$ cat config.mk
export PLATFORM = ihp-sg13g2
export DESIGN_NAME = config_chain_loader
export DESIGN_NICKNAME = d
export VERILOG_FILES = /design/src/rtl/config_chain_loader_pkg.sv /design/src/rtl/config_chain_loader_word_serializer.sv /design/src/rtl/config_chain_loader.sv
export SDC_FILE = /design/constraint.sdc
export NUM_CORES = 1
export LEC_CHECK = 0
export ABC_AREA = 1
export BUFFER_PORTS_ARGS = -buffer_cell sg13g2_buf_1
export CORE_ASPECT_RATIO = 0.9
export CORE_MARGIN = 24
export CORE_UTILIZATION = 56
export DETAILED_ROUTE_END_ITERATION = 6
export PLACE_DENSITY_LB_ADDON = 0.1
export RECOVER_POWER = 100
export SLEW_MARGIN = 15
export SYNTH_ARGS = -nofsm -noshare
export SYNTH_HDL_FRONTEND = slang
export SYNTH_SLANG_ARGS = --single-unit
export TNS_END_PERCENT = 1
$ cat constraint.sdc
create_clock -name clock_i -period 1.35 [get_ports clock_i]
set_input_delay 0 -clock clock_i [delete_from_list [all_inputs] [get_ports clock_i]]
set_output_delay 0 -clock clock_i [all_outputs]
set_load 0.02 [all_outputs]
$ cat src/rtl/config_chain_loader_pkg.sv
// Shared types and sizing helpers for the configuration chain loader.
package config_chain_loader_pkg;

  typedef enum logic [2:0] {
    ST_IDLE,
    ST_CLEAR,
    ST_LOAD,
    ST_SHIFT,
    ST_DONE
  } state_e;

  localparam int DEF_WORD_WIDTH   = 32;
  localparam int DEF_CHAIN_LENGTH = 216;
  localparam int DEF_CLEAR_CYCLES = 2;

  // Counter width able to index 0..n-1, never narrower than one bit.
  function automatic int cnt_w(input int n);
    return (n < 2) ? 1 : $clog2(n);
  endfunction

endpackage

$ cat src/rtl/config_chain_loader_word_serializer.sv
// Latches one bitstream word and selects the bit to be shifted next, LSB first.
module config_chain_loader_word_serializer
  import config_chain_loader_pkg::*;
#(
  parameter int WORD_WIDTH = DEF_WORD_WIDTH
) (
  input  logic                  clock_i,
  input  logic                  nreset_i,
  input  logic                  load_i,
  input  logic                  advance_i,
  input  logic [WORD_WIDTH-1:0] data_i,
  output logic                  last_bit_o,
  output logic                  bit_nxt_o
);

  localparam int IW = cnt_w(WORD_WIDTH);

  logic [WORD_WIDTH-1:0] word_q, word_d;
  logic [IW-1:0]         idx_q, idx_d;

  always_comb begin
    word_d = load_i ? data_i : word_q;
    idx_d  = idx_q;
    if (load_i)         idx_d = '0;
    else if (advance_i) idx_d = idx_q + IW'(1);
  end

  // Look-ahead bit: the top registers config_data from this so it lines up
  // with the cycle in which the bit is enabled into the chain.
  assign bit_nxt_o  = word_d[idx_d];
  assign last_bit_o = (idx_q == IW'(WORD_WIDTH - 1));

  always_ff @(posedge clock_i or negedge nreset_i) begin
    if (!nreset_i) begin
      word_q <= '0;
      idx_q  <= '0;
    end else begin
      word_q <= word_d;
      idx_q  <= idx_d;
    end
  end

endmodule

$ cat src/rtl/config_chain_loader.sv
// Clears the tile configuration chain, then serialises CHAIN_LENGTH bitstream bits into it.
module config_chain_loader
  import config_chain_loader_pkg::*;
#(
  parameter int WORD_WIDTH   = DEF_WORD_WIDTH,
  parameter int CHAIN_LENGTH = DEF_CHAIN_LENGTH,
  parameter int CLEAR_CYCLES = DEF_CLEAR_CYCLES
) (
  input  logic                  clock_i,
  input  logic                  nreset_i,
  input  logic                  start_i,
  input  logic                  abort_i,
  input  logic [WORD_WIDTH-1:0] s_data_i,
  input  logic                  s_valid_i,
  output logic                  s_ready_o,
  output logic                  config_data_o,
  output logic                  config_enable_o,
  output logic                  config_nreset_o,
  output logic                  busy_o,
  output logic                  done_o,
  output logic                  error_o
);

  localparam int BCW = cnt_w(CHAIN_LENGTH + 1);
  localparam int CCW = cnt_w(CLEAR_CYCLES + 1);

  state_e         state_q, state_d;
  logic [BCW-1:0] bit_count_q, bit_count_d;
  logic [CCW-1:0] clr_count_q, clr_count_d;
  logic           error_q, error_d;
  logic           load, advance, last_bit, bit_nxt;
  logic           s_ready_q, data_q, enable_q, cfg_nreset_q, busy_q, done_q;

  config_chain_loader_word_serializer #(.WORD_WIDTH(WORD_WIDTH)) u_ser (
    .clock_i   (clock_i),
    .nreset_i  (nreset_i),
    .load_i    (load),
    .advance_i (advance),
    .data_i    (s_data_i),
    .last_bit_o(last_bit),
    .bit_nxt_o (bit_nxt)
  );

  always_comb begin
    state_d     = state_q;
    bit_count_d = bit_count_q;
    clr_count_d = clr_count_q;
    error_d     = error_q;
    load        = 1'b0;
    advance     = 1'b0;
    unique case (state_q)
      ST_IDLE: if (start_i) begin
        state_d     = ST_CLEAR;
        error_d     = 1'b0;
        bit_count_d = '0;
        clr_count_d = '0;
      end
      ST_CLEAR: if (abort_i) begin
        state_d = ST_IDLE;
        error_d = 1'b1;
      end else begin
        clr_count_d = clr_count_q + CCW'(1);
        if (clr_count_q == CCW'(CLEAR_CYCLES - 1)) state_d = ST_LOAD;
      end
      // s_ready is high exactly while in LOAD, so s_valid alone completes the handshake.
      ST_LOAD: if (abort_i) begin
        state_d = ST_IDLE;
        error_d = 1'b1;
      end else if (s_valid_i) begin
        load    = 1'b1;
        state_d = ST_SHIFT;
      end
      ST_SHIFT: if (abort_i) begin
        state_d = ST_IDLE;
        error_d = 1'b1;
      end else begin
        advance     = 1'b1;
        bit_count_d = bit_count_q + BCW'(1);
        if (bit_count_d == BCW'(CHAIN_LENGTH)) state_d = ST_DONE;
        else if (last_bit)                     state_d = ST_LOAD;
      end
      ST_DONE: state_d = ST_IDLE;
      default: state_d = ST_IDLE;
    endcase
  end

  always_ff @(posedge clock_i or negedge nreset_i) begin
    if (!nreset_i) begin
      state_q      <= ST_IDLE;
      bit_count_q  <= '0;
      clr_count_q  <= '0;
      error_q      <= 1'b0;
      s_ready_q    <= 1'b0;
      data_q       <= 1'b0;
      enable_q     <= 1'b0;
      cfg_nreset_q <= 1'b0;
      busy_q       <= 1'b0;
      done_q       <= 1'b0;
    end else begin
      state_q      <= state_d;
      bit_count_q  <= bit_count_d;
      clr_count_q  <= clr_count_d;
      error_q      <= error_d;
      s_ready_q    <= (state_d == ST_LOAD);
      data_q       <= (state_d == ST_SHIFT) && bit_nxt;
      enable_q     <= (state_d == ST_SHIFT);
      cfg_nreset_q <= (state_d != ST_CLEAR);
      busy_q       <= (state_d == ST_CLEAR) || (state_d == ST_LOAD) || (state_d == ST_SHIFT);
      done_q       <= (state_d == ST_DONE);
    end
  end

  assign s_ready_o       = s_ready_q;
  assign config_data_o   = data_q;
  assign config_enable_o = enable_q;
  assign config_nreset_o = cfg_nreset_q;
  assign busy_o          = busy_q;
  assign done_o          = done_q;
  assign error_o         = error_q;

endmodule

# == After elaboration in Yosys (flattened, before gate mapping) ==
# Cells that the tools add are included.
# word_totals
reg_bits,57
output_inout_bits,7
# classes
mux,28
eq_ne,15
addsub,3
order_cmp,1
reduce_logical,11
# op_table
op,n
$mux W32,1
$mux W3,8
$mux W8,2
$pmux W8 S2,1
$eq A3 B2 Y1 const B,4
$pmux W3 S4,1
$mux W5,2
$reduce_and A3 Y1,3
$add A8 B1 Y8 const B,1
$eq A8 B8 Y1 const B,1
$mux W1,8
$eq A3 B1 Y1 const B,2
$lt A5 B6 Y1 const B,1
$ne A2 B2 Y1 const B,3
$reduce_bool A2 Y1,3
$add A5 B1 Y5 const B,1
$bmux W1 S5,1
$eq A5 B5 Y1 const B,1
$mux W2,2
$pmux W2 S2,1
$eq A3 B3 Y1 const B,1
$logic_not A3 Y1,1
$ne A3 B1 Y1 const B,1
$reduce_or A3 Y1,1
6 further kinds,7

# == Depth between registers and ports, before layout ==
# Gate-level depths: netlist of the first run.
# depth
word_depth,8
mapped_depth,14
depth_no_buf,13

# == By module ==
# Synthesis of the first run repeated with hierarchy kept, for this count alone.
# hier_totals
hier_cells,350
hier_area_um2,5176.5
# modules_own_cells
mod,instances,area_per_inst_um2,cells_per_inst,seq_area_each_um2
config_chain_loader_word_serializer,1,3587.1,252,1812.6
config_chain_loader,1,1589.4,98,930.8

# == Worst setup path before layout of the first run ==
# No wires, ideal clock.
# synth_timing
path_type,reg-to-reg
from,register done_o (netlist name)
to,"register data_q, in the netlist config_data_o"
stages_incl_launch_ff,12
t_arrival_ps,1183
setup_slack_ps,49
setup_time_ps,118
required_time_ps,1232
path_buffers,2
path_cell_list,dfrbpq_1 > nor3_2 > nand2_2 > buf_4 > buf_2 > o21ai_1 > nand2_1 > nand3_1 > nand3_1 > nand3_1 > nor2b_2 > nor2_2
# synth_rtl
element,line_no,source
"end signal, assigned",config_chain_loader.sv:105,data_q <= (state_d == ST_SHIFT) && bit_nxt;
"end, declared",config_chain_loader.sv:32,"logic s_ready_q, data_q, enable_q, cfg_nreset_q, busy_q, done_q;"

# == Final worst setup path of the first run ==
# layout_timing
from,register state_q[1]
to,"register data_q, in the netlist config_data_o"
# layout_via
elab_chain_len,7
# layout_lines
element,line_no,source
"start, declared",config_chain_loader.sv:27,"state_e state_q, state_d;"
"start signal, assigned",config_chain_loader.sv:100,state_q <= state_d;
$eq A3 B2 Y1,config_chain_loader.sv:51,unique case (state_q)
$mux W1,config_chain_loader.sv:51,
$mux W5,config_chain_loader_word_serializer.sv:25,else if (advance_i) idx_d = idx_q + IW'(1);
$mux W5,config_chain_loader_word_serializer.sv:24,if (load_i) idx_d = '0;
$bmux W1 S5,config_chain_loader_word_serializer.sv:30,assign bit_nxt_o = word_d[idx_d];
$mux W1 (not written as such),config_chain_loader_word_serializer.sv:30,
$logic_and A1 B1 Y1 (*),config_chain_loader.sv:105,
# Every way passes the cells marked *; elsewhere a longest branch is shown, timed or not. The select of a mux whose other input is x is not followed.
# A chain may end at the register's enable or synchronous reset.

==> reports/metrics.csv, run 1 <==
metric,value,unit
area grow syn2layout,28.18,%
"Primary FF master, synth",dfrbpq_1,
remaining antenna violation count after routing,0,
Combinational Power Share,0.298,
clk buf depth,2,
well tap count,0,
die area,0.02046,mm^2
initial antenna violation count,0,
placed inst area,0.005699,mm^2
final setup vio count,1,
# nets final,508,
largest area contributor in the netlist,dfrbpq_1,
status,finished with violations,
crit path max-delay cell type,dfrbpq_2,
commonest cells in the netlist,"dfrbpq_1, nand2_1, inv_1",
largest net degree at the start of global routing,9,
routed length per placed instance,19.54,um
pwr dens,830.6,mW/mm^2
final non-filler cell total,469,
HPWL after DPL,6767,um
CP most frequent cell,nand3_1,
"Critical Path, Cell by Cell",inv_4 > nor3_2 > nand2_2 > buf_1 > buf_2 > o21ai_1 > nand2_1 > nand3_1 > nand3_1 > nand3_1 > nor2b_2 > nor2_2,
"slowest stage delay, CP",0.21,ns
internal power,4.075,mW
Top delay family on crit path,simple AND/OR/NAND/NOR gates,
minimum clock period,1.376,ns
pre-CTS setup slack,-0.02708,ns
Max rail drop VDD,0.009015,V
buffers and inverters on the worst path,3,
Post-Syn Area,0.005055,mm^2
Hold Path Class,in2async,
top cell type's share of synthesized area,0.5427,
Yosys cell types,24,
Worst EP required,1.48,ns
crit-path max FO,8,
initial drt markers,160,
clock-pin slew on the worst setup and hold paths,0.05,ns
YS warnings,1,
total routed wirelength,9166,um
max-fanout violation count,0,
sequential fraction of the synthesis area,0.5427,
FP Rows,23,
iteration count of the initial detailed-routing pass,4,
sw frac,0.2427,
Worst Skew,0.004357,ns
TritonCTS Sinks,56,
clock latency on the worst-skew pair,0.24,ns
RePlAce Congestion,0.4928,
syn avg cell area,15.13,um^2
setup TNS,-0.02645,ns
startpoint types,flip-flop,
placed cells,416,
I/O pin total,44,
level count of the clock H-tree,3,
part of the power in registers,0.597,
setup ws final,-0.02645,ns
Slew Limit Fails,0,
IO Port Bufs,43,
unrepaired setup endpoints after global routing,true,
Clock Power Share,0.106,
Placeable Area,0.008680,mm^2
failing checks,negative setup slack,
max_slew headroom,0.9050,
"flops & latches, synth",56,
total grt overflow,0,
Filler cells,398,
CP endpoint kind,flip-flop,
first-pass GRT wire length,15200,um
MaxCap Viol Count,0,
Net Switching,1.306,mW
CTS tree,done,
vias in the first global route,2570,
final core occ,0.7464,
vias,2519,
Starting Density,0.5824,
Final Instance Area,0.006479,mm^2
layout cell share with drive strength beyond 1,0.1002,
critical path class,reg2reg,
"top cells by area, synth","dfrbpq_1, nand2_1, o21ai_1",
die width,148.1,um
Least-Margin Pin Slew,0.2383,ns
final hold violation count,0,
clk root buf,buf_4,
Via density,5.371,
All-Layer GR Usage,0.06522,
total CTS buffers,9,
Critical Path AT,1.51,ns
# DRC,0,
Antenna Cells,0,
FMAX,726.5,MHz
part of the cycle the worst path needs,1.020,
Die H,138.1,um
net count after synthesis,371,
most numerous cell in the Yosys netlist,dfrbpq_1,
Cells after Synth,334,
Leak,180.9,nW
-- final cells by class --
class | count | area, um^2 | share of cell area
Inverter | 54 | 303.0 | 0.04677
Multi-Input combinational cell | 213 | 1887 | 0.2912
Clock buffer | 9 | 130.6 | 0.02016
Timing Repair Buffer | 137 | 1410 | 0.2176
Sequential cell | 56 | 2749 | 0.4243
-- cell usage in the layout, fill, tap and decap left out, types with 7 or more instances in the layout --
cell            n
a21oi_1         8
buf_1          89
buf_4          16
dfrbpq_1       53
dlygate4sd3_1  32
inv_1          51
nand2_1        52
nand2b_1       29
nand3_1        38
nor2_1         12
nor3_1          7
o21ai_1        40
-- state kept, by name, indices dropped and copies added (netlist names), 2 cells and up --
signal	count
u_ser.word_q	32
bit_count_q	8
clr_count_q	2
state_q	2
u_ser.idx_q	5
-- stage by stage --
stage | hold WS (ns) | total power, mW
2_1_floorplan | 0.09701 | 4.277
3_3_place_gp | 0.2036 | 4.686
3_5_place_dp | 0.2055 | 4.719
4_1_cts | 0.0006104 | 5.352
5_1_grt | 0.05460 | 5.737
6_report | 0.04572 | 5.381
-- layer usage --
layer,wire [um],global-route usage,vias up
Metal1,-,-,1377
Metal5,0,0,-
Metal2,4801,0.1589,1097
Metal3,4107,0.1071,45
Metal4,257,0,0
-- power by group through the flow --
stage               Sequential [mW]  Clock, mW  Combinational, mW
floorplan                      3.25          0               1.03
global placement               3.23          0               1.46
detailed placement             3.24          0               1.48
CTS                            3.21      0.584               1.56
global route                   3.24      0.642               1.85
finish                         3.21      0.568               1.60
-- cells by family after synthesis --
group | Yosys count | share of synthesized area
XOR/XNOR | 1 | 0.002872
flip-flops | 56 | 0.5427
AO/OA/AOI/OAI | 48 | 0.08615
buffers and inverters | 65 | 0.08579
AND/OR/NAND/NOR | 164 | 0.2825
-- repair_timing --
action	4_1_cts	5_1_grt
hold buffers	31	1
pin swaps	5	11
endpoints found under the setup margin	1	5
endpoints found under the hold margin	31	1
gates resized for setup	5	5
setup buffers	5	7
-- path summary, 6_finish.rpt --
kind,startpoint,to,slack (ns),depth (start not counted)
setup / recovery,state_q[1],config_data_o,-0.03,12
hold / removal,nreset_i,error_o,0.05,1
setup reg to reg,state_q[1],config_data_o,-0.03,12
hold reg to reg,clr_count_q[1],clr_count_q[1],0.31,2
max in group asynchronous,nreset_i,u_ser.word_q[12],0.76,3
min in group clock_i,s_data_i[28],u_ser.word_q[28],0.06,4
Note: power is estimated with default switching activity, not from simulation.
==> inputs of run 2 (changes only) <==
--- a/config.mk
+++ b/config.mk
@@ -5,7 +5,6 @@
 export SDC_FILE = /design/constraint.sdc
 export NUM_CORES = 1
 export LEC_CHECK = 0
-export ABC_AREA = 1
 export BUFFER_PORTS_ARGS = -buffer_cell sg13g2_buf_1
 export CORE_ASPECT_RATIO = 0.9
 export CORE_MARGIN = 24
@@ -13,6 +12,7 @@
 export DETAILED_ROUTE_END_ITERATION = 6
 export PLACE_DENSITY_LB_ADDON = 0.1
 export RECOVER_POWER = 100
+export SKIP_CTS_REPAIR_TIMING = 1
 export SLEW_MARGIN = 15
 export SYNTH_ARGS = -nofsm -noshare
 export SYNTH_HDL_FRONTEND = slang
==> run 2 against run 1 <==
Compared with the run above:
- the flow still finishes with violations (negative setup slack)
- non-clock buffer count rose by 6
- fmax about the same
- sequential power fell by 2%
- via count is 9.5% lower
- core utilization is 1.3 points higher
- setup slack worse by 0.0013 ns
- largest cell class unchanged
==> reports/metrics.csv, run 2 <==
metric,value,unit,change
status,finished with violations,,
failing checks,negative setup slack,,
# nets final,441,,-13%
crit-path max FO,8,,unchanged
# DRC,0,,unchanged
"flops & latches, synth",56,,unchanged
top cell type's share of synthesized area,0.5508,,+0.008119
buffers and inverters on the worst path,2,,-1
Cells after Synth,259,,-22%
Filler cells,366,,-8.0%
commonest cells in the netlist,"dfrbpq_1, mux2_1, nand2_1, nor2_1, nor3_1",,
Slew Limit Fails,0,,unchanged
total routed wirelength,9341,um,+1.9%
clk buf depth,2,,unchanged
part of the cycle the worst path needs,1.021,,about the same
most frequent cells in the layout,"buf_1, dfrbpq_1, mux2_1",,
CP endpoint kind,flip-flop,,
"commonest non-fill, non-tap cell in the layout",buf_1,,
initial antenna violation count,0,,unchanged
Post-Syn Area,0.004981,mm^2,-1.5%
final hold violation count,0,,unchanged
Worst EP required,1.46,ns,-0.02 ns
sequential fraction of the synthesis area,0.5508,,+0.008119
crit path max-delay cell type,dfrbpq_2,,
most numerous cell in the Yosys netlist,dfrbpq_1,,
placed cells,350,,-16%
largest net degree at the start of global routing,9,,unchanged
I/O pin total,44,,unchanged
Max rail drop VDD,0.007487,V,-17%
startpoint types,flip-flop,,
Worst Skew,0.006232,ns,+0.001875 ns
final setup vio count,1,,unchanged
"top cells by area, synth","dfrbpq_1, mux2_1, nand2_1",,
Yosys cell types,31,,+29%
Starting Density,0.5766,,-0.005798
RePlAce Congestion,0.4878,,-1.0%
area grow syn2layout,31.73,%,
routed length per placed instance,22.84,um,+17%
total grt overflow,0,,unchanged
TritonCTS Sinks,56,,unchanged
HPWL after DPL,6906,um,+2.1%
Critical Path AT,1.49,ns,-0.02 ns
syn avg cell area,19.23,um^2,+27%
pwr dens,773.7,mW/mm^2,-6.8%
remaining antenna violation count after routing,0,,unchanged
clock-pin slew on the worst setup and hold paths,0.05,ns,about the same
clk root buf,buf_4,,
unrepaired setup endpoints after global routing,true,,
Metal3 usage,0.1004,,-0.006755
All-Layer GR Usage,0.05911,,-0.006108
level count of the clock H-tree,3,,unchanged
first-pass GRT wire length,13740,um,-9.6%
die area,0.02026,mm^2,-0.98%
busiest grt layer,Metal2,,
FMAX,725.8,MHz,about the same
YS warnings,1,,unchanged
setup ws final,-0.02777,ns,-0.001327 ns
max_slew headroom,0.9126,,+0.007611
critical path class,reg2reg,,
Top Registers,"u_ser.word_q x32, bit_count_q x8, u_ser.idx_q x5",,
Via density,5.575,,+3.8%
max-fanout violation count,0,,unchanged
Hold WS,0.02422,ns,-0.02149 ns
Metal4 Track Usage GR,0,,unchanged
IO Port Bufs,43,,unchanged
"slowest stage delay, CP",0.19,ns,-0.02 ns
Hold Path Class,in2reg,,
well tap count,0,,unchanged
vias in the first global route,2289,,-11%
Leak,174.7,nW,-3.4%
vias,2280,,-9.5%
Die H,137.5,um,-0.48%
total CTS buffers,9,,unchanged
Antenna Cells,0,,unchanged
final non-filler cell total,409,,-13%
Top delay family on crit path,simple AND/OR/NAND/NOR gates,,
Metal2 Use GR,0.1400,,-0.01898
"Critical Path, Cell by Cell",or2_1 > buf_1 > nor4_2 > xnor2_1 > buf_8 > a21oi_1 > or3_1 > a22oi_1 > nand3_1 > o21ai_1,,
CTS tree,done,,
Largest register FFs,32,,unchanged
Least-Margin Pin Slew,0.2192,ns,-0.01908 ns
die width,147.4,um,-0.50%
"Primary FF master, synth",dfrbpq_1,,
initial drt markers,124,,-23%
net count after synthesis,296,,-20%
Placeable Area,0.008638,mm^2,-0.48%
iteration count of the initial detailed-routing pass,4,,unchanged
Top reg by flops,u_ser.word_q,,
clock latency on the worst-skew pair,0.23,ns,about the same
FP Rows,23,,unchanged
largest area contributor in the netlist,dfrbpq_1,,
minimum clock period,1.378,ns,+0.001327 ns
layout cell share with drive strength beyond 1,0.1027,,+0.002476
MaxCap Viol Count,0,,unchanged
## run 2: final timing paths
| check | startpoint | slack (ns) | end | cells after the start |
|---|---|---|---|---|
| min in group asynchronous | nreset_i | 0.36 | u_ser.word_q[5] | 2 |
| min | start_i | 0.02 | error_o | 4 |
| min reg2reg | error_o | 0.30 | error_o | 2 |
| max reg2reg | done_o | -0.03 | config_data_o | 10 |
| max | done_o | -0.03 | config_data_o | 10 |
| max in group asynchronous | nreset_i | 0.51 | done_o | 4 |
## run 2: per-stage QoR
| step | total power, mW | setup TNS [ns] | setup slack (ns) | instance area (um^2) | util |
|---|---|---|---|---|---|
| finish | 5.076 | -0.02777 | -0.02777 | 6561 | 0.7595 |
| global route | 5.328 | -0.1207 | -0.1207 | 6561 | 0.7595 |
| CTS | 4.982 | -0.08906 | -0.08906 | 5890 | 0.6818 |
| detailed placement | 4.338 | -0.07593 | -0.07593 | 5708 | 0.6608 |
| global placement | 4.311 | -0.08048 | -0.08048 | 5708 | 0.6608 |
| floorplan | 3.918 | -0.4012 | -0.08040 | 5002 | - |
## run 2: logic make-up after synthesis
family          count (synthesis)  share of synthesized area
flops                          56                     0.5508
xor+xnor                        8                    0.02332
mux                            36                     0.1312
compound gates                 35                    0.07065
simple gates                  106                     0.1982
buf+inv                        18                    0.02587
## run 2: area by class of cell
cell class	instances	area (um^2)	area share
sequential	56	2745	0.4184
timing repair buffer	143	1428	0.2176
inverter	9	54.43	0.008296
clock buffer	16	181.4	0.02765
multi-input combinational	185	2152	0.3280
## run 2: where the power goes
group          total (mW)  internal, mW  switching, mW
combinational        1.29         0.700          0.587
sequential           3.14          2.97          0.162
clock               0.652         0.304          0.348
total                5.08          3.98           1.10
## run 2: per-layer routing
metal | routed length (um) | vias up | share of wire
Metal5 | 24 | - | 0.0026
Metal1 | - | 1261 | -
Metal2 | 4887 | 978 | 0.52
Metal3 | 4189 | 39 | 0.45
Metal4 | 240 | 2 | 0.026
## run 2: tightest hold or removal path, stage by stage
cell and delay [ns]:
buf_1 0.05, nand2_1 0.07, nand2_1 0.05, a21oi_1 0.05
==> inputs of run 3 (changes only) <==
--- a/config.mk
+++ b/config.mk
@@ -13,6 +13,7 @@
 export PLACE_DENSITY_LB_ADDON = 0.1
 export RECOVER_POWER = 100
 export SKIP_CTS_REPAIR_TIMING = 1
+export SKIP_LAST_GASP = 1
 export SLEW_MARGIN = 15
 export SYNTH_ARGS = -nofsm -noshare
 export SYNTH_HDL_FRONTEND = slang
==> run 3 against run 2 <==
Compared with the run above:
- the run still ends with negative setup slack unresolved
- clock skew hardly changed
- cell count unchanged
- highest routed layer unchanged
- sequential share of layout area about the same
- die area did not move
- non-clock buffer count unchanged
- cell area about the same
- total power is essentially flat
- sequential power about the same
- core utilization about the same
- via count unchanged
==> reports/metrics.csv, run 3 (synthesis gave the netlist of run 2 again) <==
metric,value,unit,change
remaining antenna violation count after routing,0,,unchanged
pre-CTS setup slack,-0.07593,ns,unchanged
crit path max-delay cell type,dfrbpq_2,,
first-pass GRT wire length,13740,um,unchanged
CTS tree,done,,
TritonCTS Sinks,56,,unchanged
placed inst area,0.005708,mm^2,unchanged
I/O pin total,44,,unchanged
Slew Limit Fails,0,,unchanged
Metal2 WL,4882,um,-0.10%
Top reg by flops,u_ser.word_q,,
final hold violation count,0,,unchanged
startpoint types,flip-flop,,
Placeable Area,0.008638,mm^2,unchanged
Via density,5.575,,unchanged
clk buf depth,2,,unchanged
final setup vio count,1,,unchanged
total grt overflow,0,,unchanged
setup ws final,-0.02102,ns,+0.006752 ns
max-fanout violation count,0,,unchanged
total CTS buffers,9,,unchanged
vias,2280,,unchanged
Metal4 wire length,246,um,+2.5%
layout cell share with drive strength beyond 1,0.1002,,-0.002445
Worst EP required,1.46,ns,about the same
unrepaired setup endpoints after global routing,true,,
"slowest stage delay, CP",0.19,ns,about the same
FMAX,729.4,MHz,+0.49%
hold path cells,4,,unchanged
status,finished with violations,,
Starting Density,0.5766,,unchanged
"commonest non-fill, non-tap cell in the layout",buf_1,,
FP Rows,23,,unchanged
Die H,137.5,um,unchanged
well tap count,0,,unchanged
clock-pin slew on the worst setup and hold paths,0.05,ns,about the same
Hold Path Class,in2reg,,
die area,0.02026,mm^2,unchanged
HPWL after DPL,6906,um,unchanged
"Critical Path, Cell by Cell",or2_1 > buf_1 > nor4_2 > xnor2_1 > buf_8 > nand2_2 > inv_4 > nor2_1 > nor4_2 > nor3_2 > o21ai_1,,
Final Instance Area,0.006559,mm^2,about the same
area grow syn2layout,31.69,%,about the same
MaxCap Viol Count,0,,unchanged
minimum clock period,1.371,ns,-0.006752 ns
clock latency on the worst-skew pair,0.23,ns,about the same
Leak,174.6,nW,about the same
critical path class,reg2reg,,
RePlAce Congestion,0.4878,,unchanged
level count of the clock H-tree,3,,unchanged
# DRC,0,,unchanged
pwr dens,773.6,mW/mm^2,about the same
Max rail drop VDD,0.007485,V,about the same
# nets final,441,,unchanged
Least-Margin Pin Slew,0.2192,ns,unchanged
Metal3 WL,4190,um,about the same
CP endpoint kind,flip-flop,,
Largest register FFs,32,,unchanged
vias in the first global route,2289,,unchanged
Critical Path AT,1.48,ns,about the same
clk root buf,buf_4,,
Pwr Total,5.074,mW,about the same
CP most frequent cell,nor4_2,,
routed length per placed instance,22.84,um,about the same
part of the cycle the worst path needs,1.016,,-0.005001
crit-path max FO,8,,unchanged
die width,147.4,um,unchanged
Worst Skew,0.006368,ns,+0.0001363 ns
total routed wirelength,9343,um,about the same
initial drt markers,125,,+0.81%
iteration count of the initial detailed-routing pass,4,,unchanged
cell depth of the worst flop-to-flop path,11,,+1
failing checks,negative setup slack,,
IO Port Bufs,43,,unchanged
Top Registers,"u_ser.word_q x32, bit_count_q x8, u_ser.idx_q x5",,
most frequent cells in the layout,"buf_1, dfrbpq_1, mux2_1",,
initial antenna violation count,0,,unchanged
max_slew headroom,0.9126,,unchanged
All-Layer GR Usage,0.05911,,unchanged
largest net degree at the start of global routing,9,,unchanged
Antenna Cells,0,,unchanged
-- run 3: cell types whose count changed in the layout (fill, tap and decap cells not counted) --
cell,delta
buf_2,-1
buf_1,+1
-- run 3: worst paths after layout --
check	slack, ns	startpoint	to
worst max-delay path	-0.02	done_o	config_data_o
worst min-delay path	0.02	start_i	error_o
worst max register to register	-0.02	done_o	config_data_o
worst min register to register	0.30	error_o	error_o
max in group asynchronous	0.51	nreset_i	done_o
min in group asynchronous	0.36	nreset_i	u_ser.word_q[5]
-- run 3: power breakdown --
part           total (mW)  internal [mW]  switching [mW]
Combinational        1.29          0.700           0.586
Clock               0.653          0.304           0.348
Sequential           3.14           2.97           0.161
Total                5.07           3.98            1.10
-- run 3: per-layer routing --
layer,part of all wire,up-vias,GRT usage
Metal1,-,1261,-
Metal2,0.52,976,0.1400
Metal3,0.45,41,0.1004
Metal4,0.026,2,0
Metal5,0.0026,-,0
-- run 3: worst max-delay path, delay by kind of cell, from the launching register on --
kind	cells	cell delay, ns
xor+xnor	1	0.15
simple gates	6	0.58
buf+inv	3	0.25
compound gates	1	0.08
flops	1	0.19
-- run 3: layout make-up --
cell class / instances / area, um^2
sequential: 56 / 2745
multi-input combinational: 185 / 2152
fill: 366 / 2079
timing repair buffer: 143 / 1426
clock buffer: 16 / 181.4
inverter: 9 / 54.43
-- run 3: through the flow --
step	hold slack, ns	setup TNS, ns	std cells	utilization
after floorplan	0.09701	-0.4012	259	-
after global placement	0.1753	-0.08048	350	0.6608
after detailed placement	0.1750	-0.07593	350	0.6608
after CTS	-0.07463	-0.08906	366	0.6818
after global routing	0.01357	-0.1330	409	0.7593
final	0.02414	-0.02102	409	0.7593
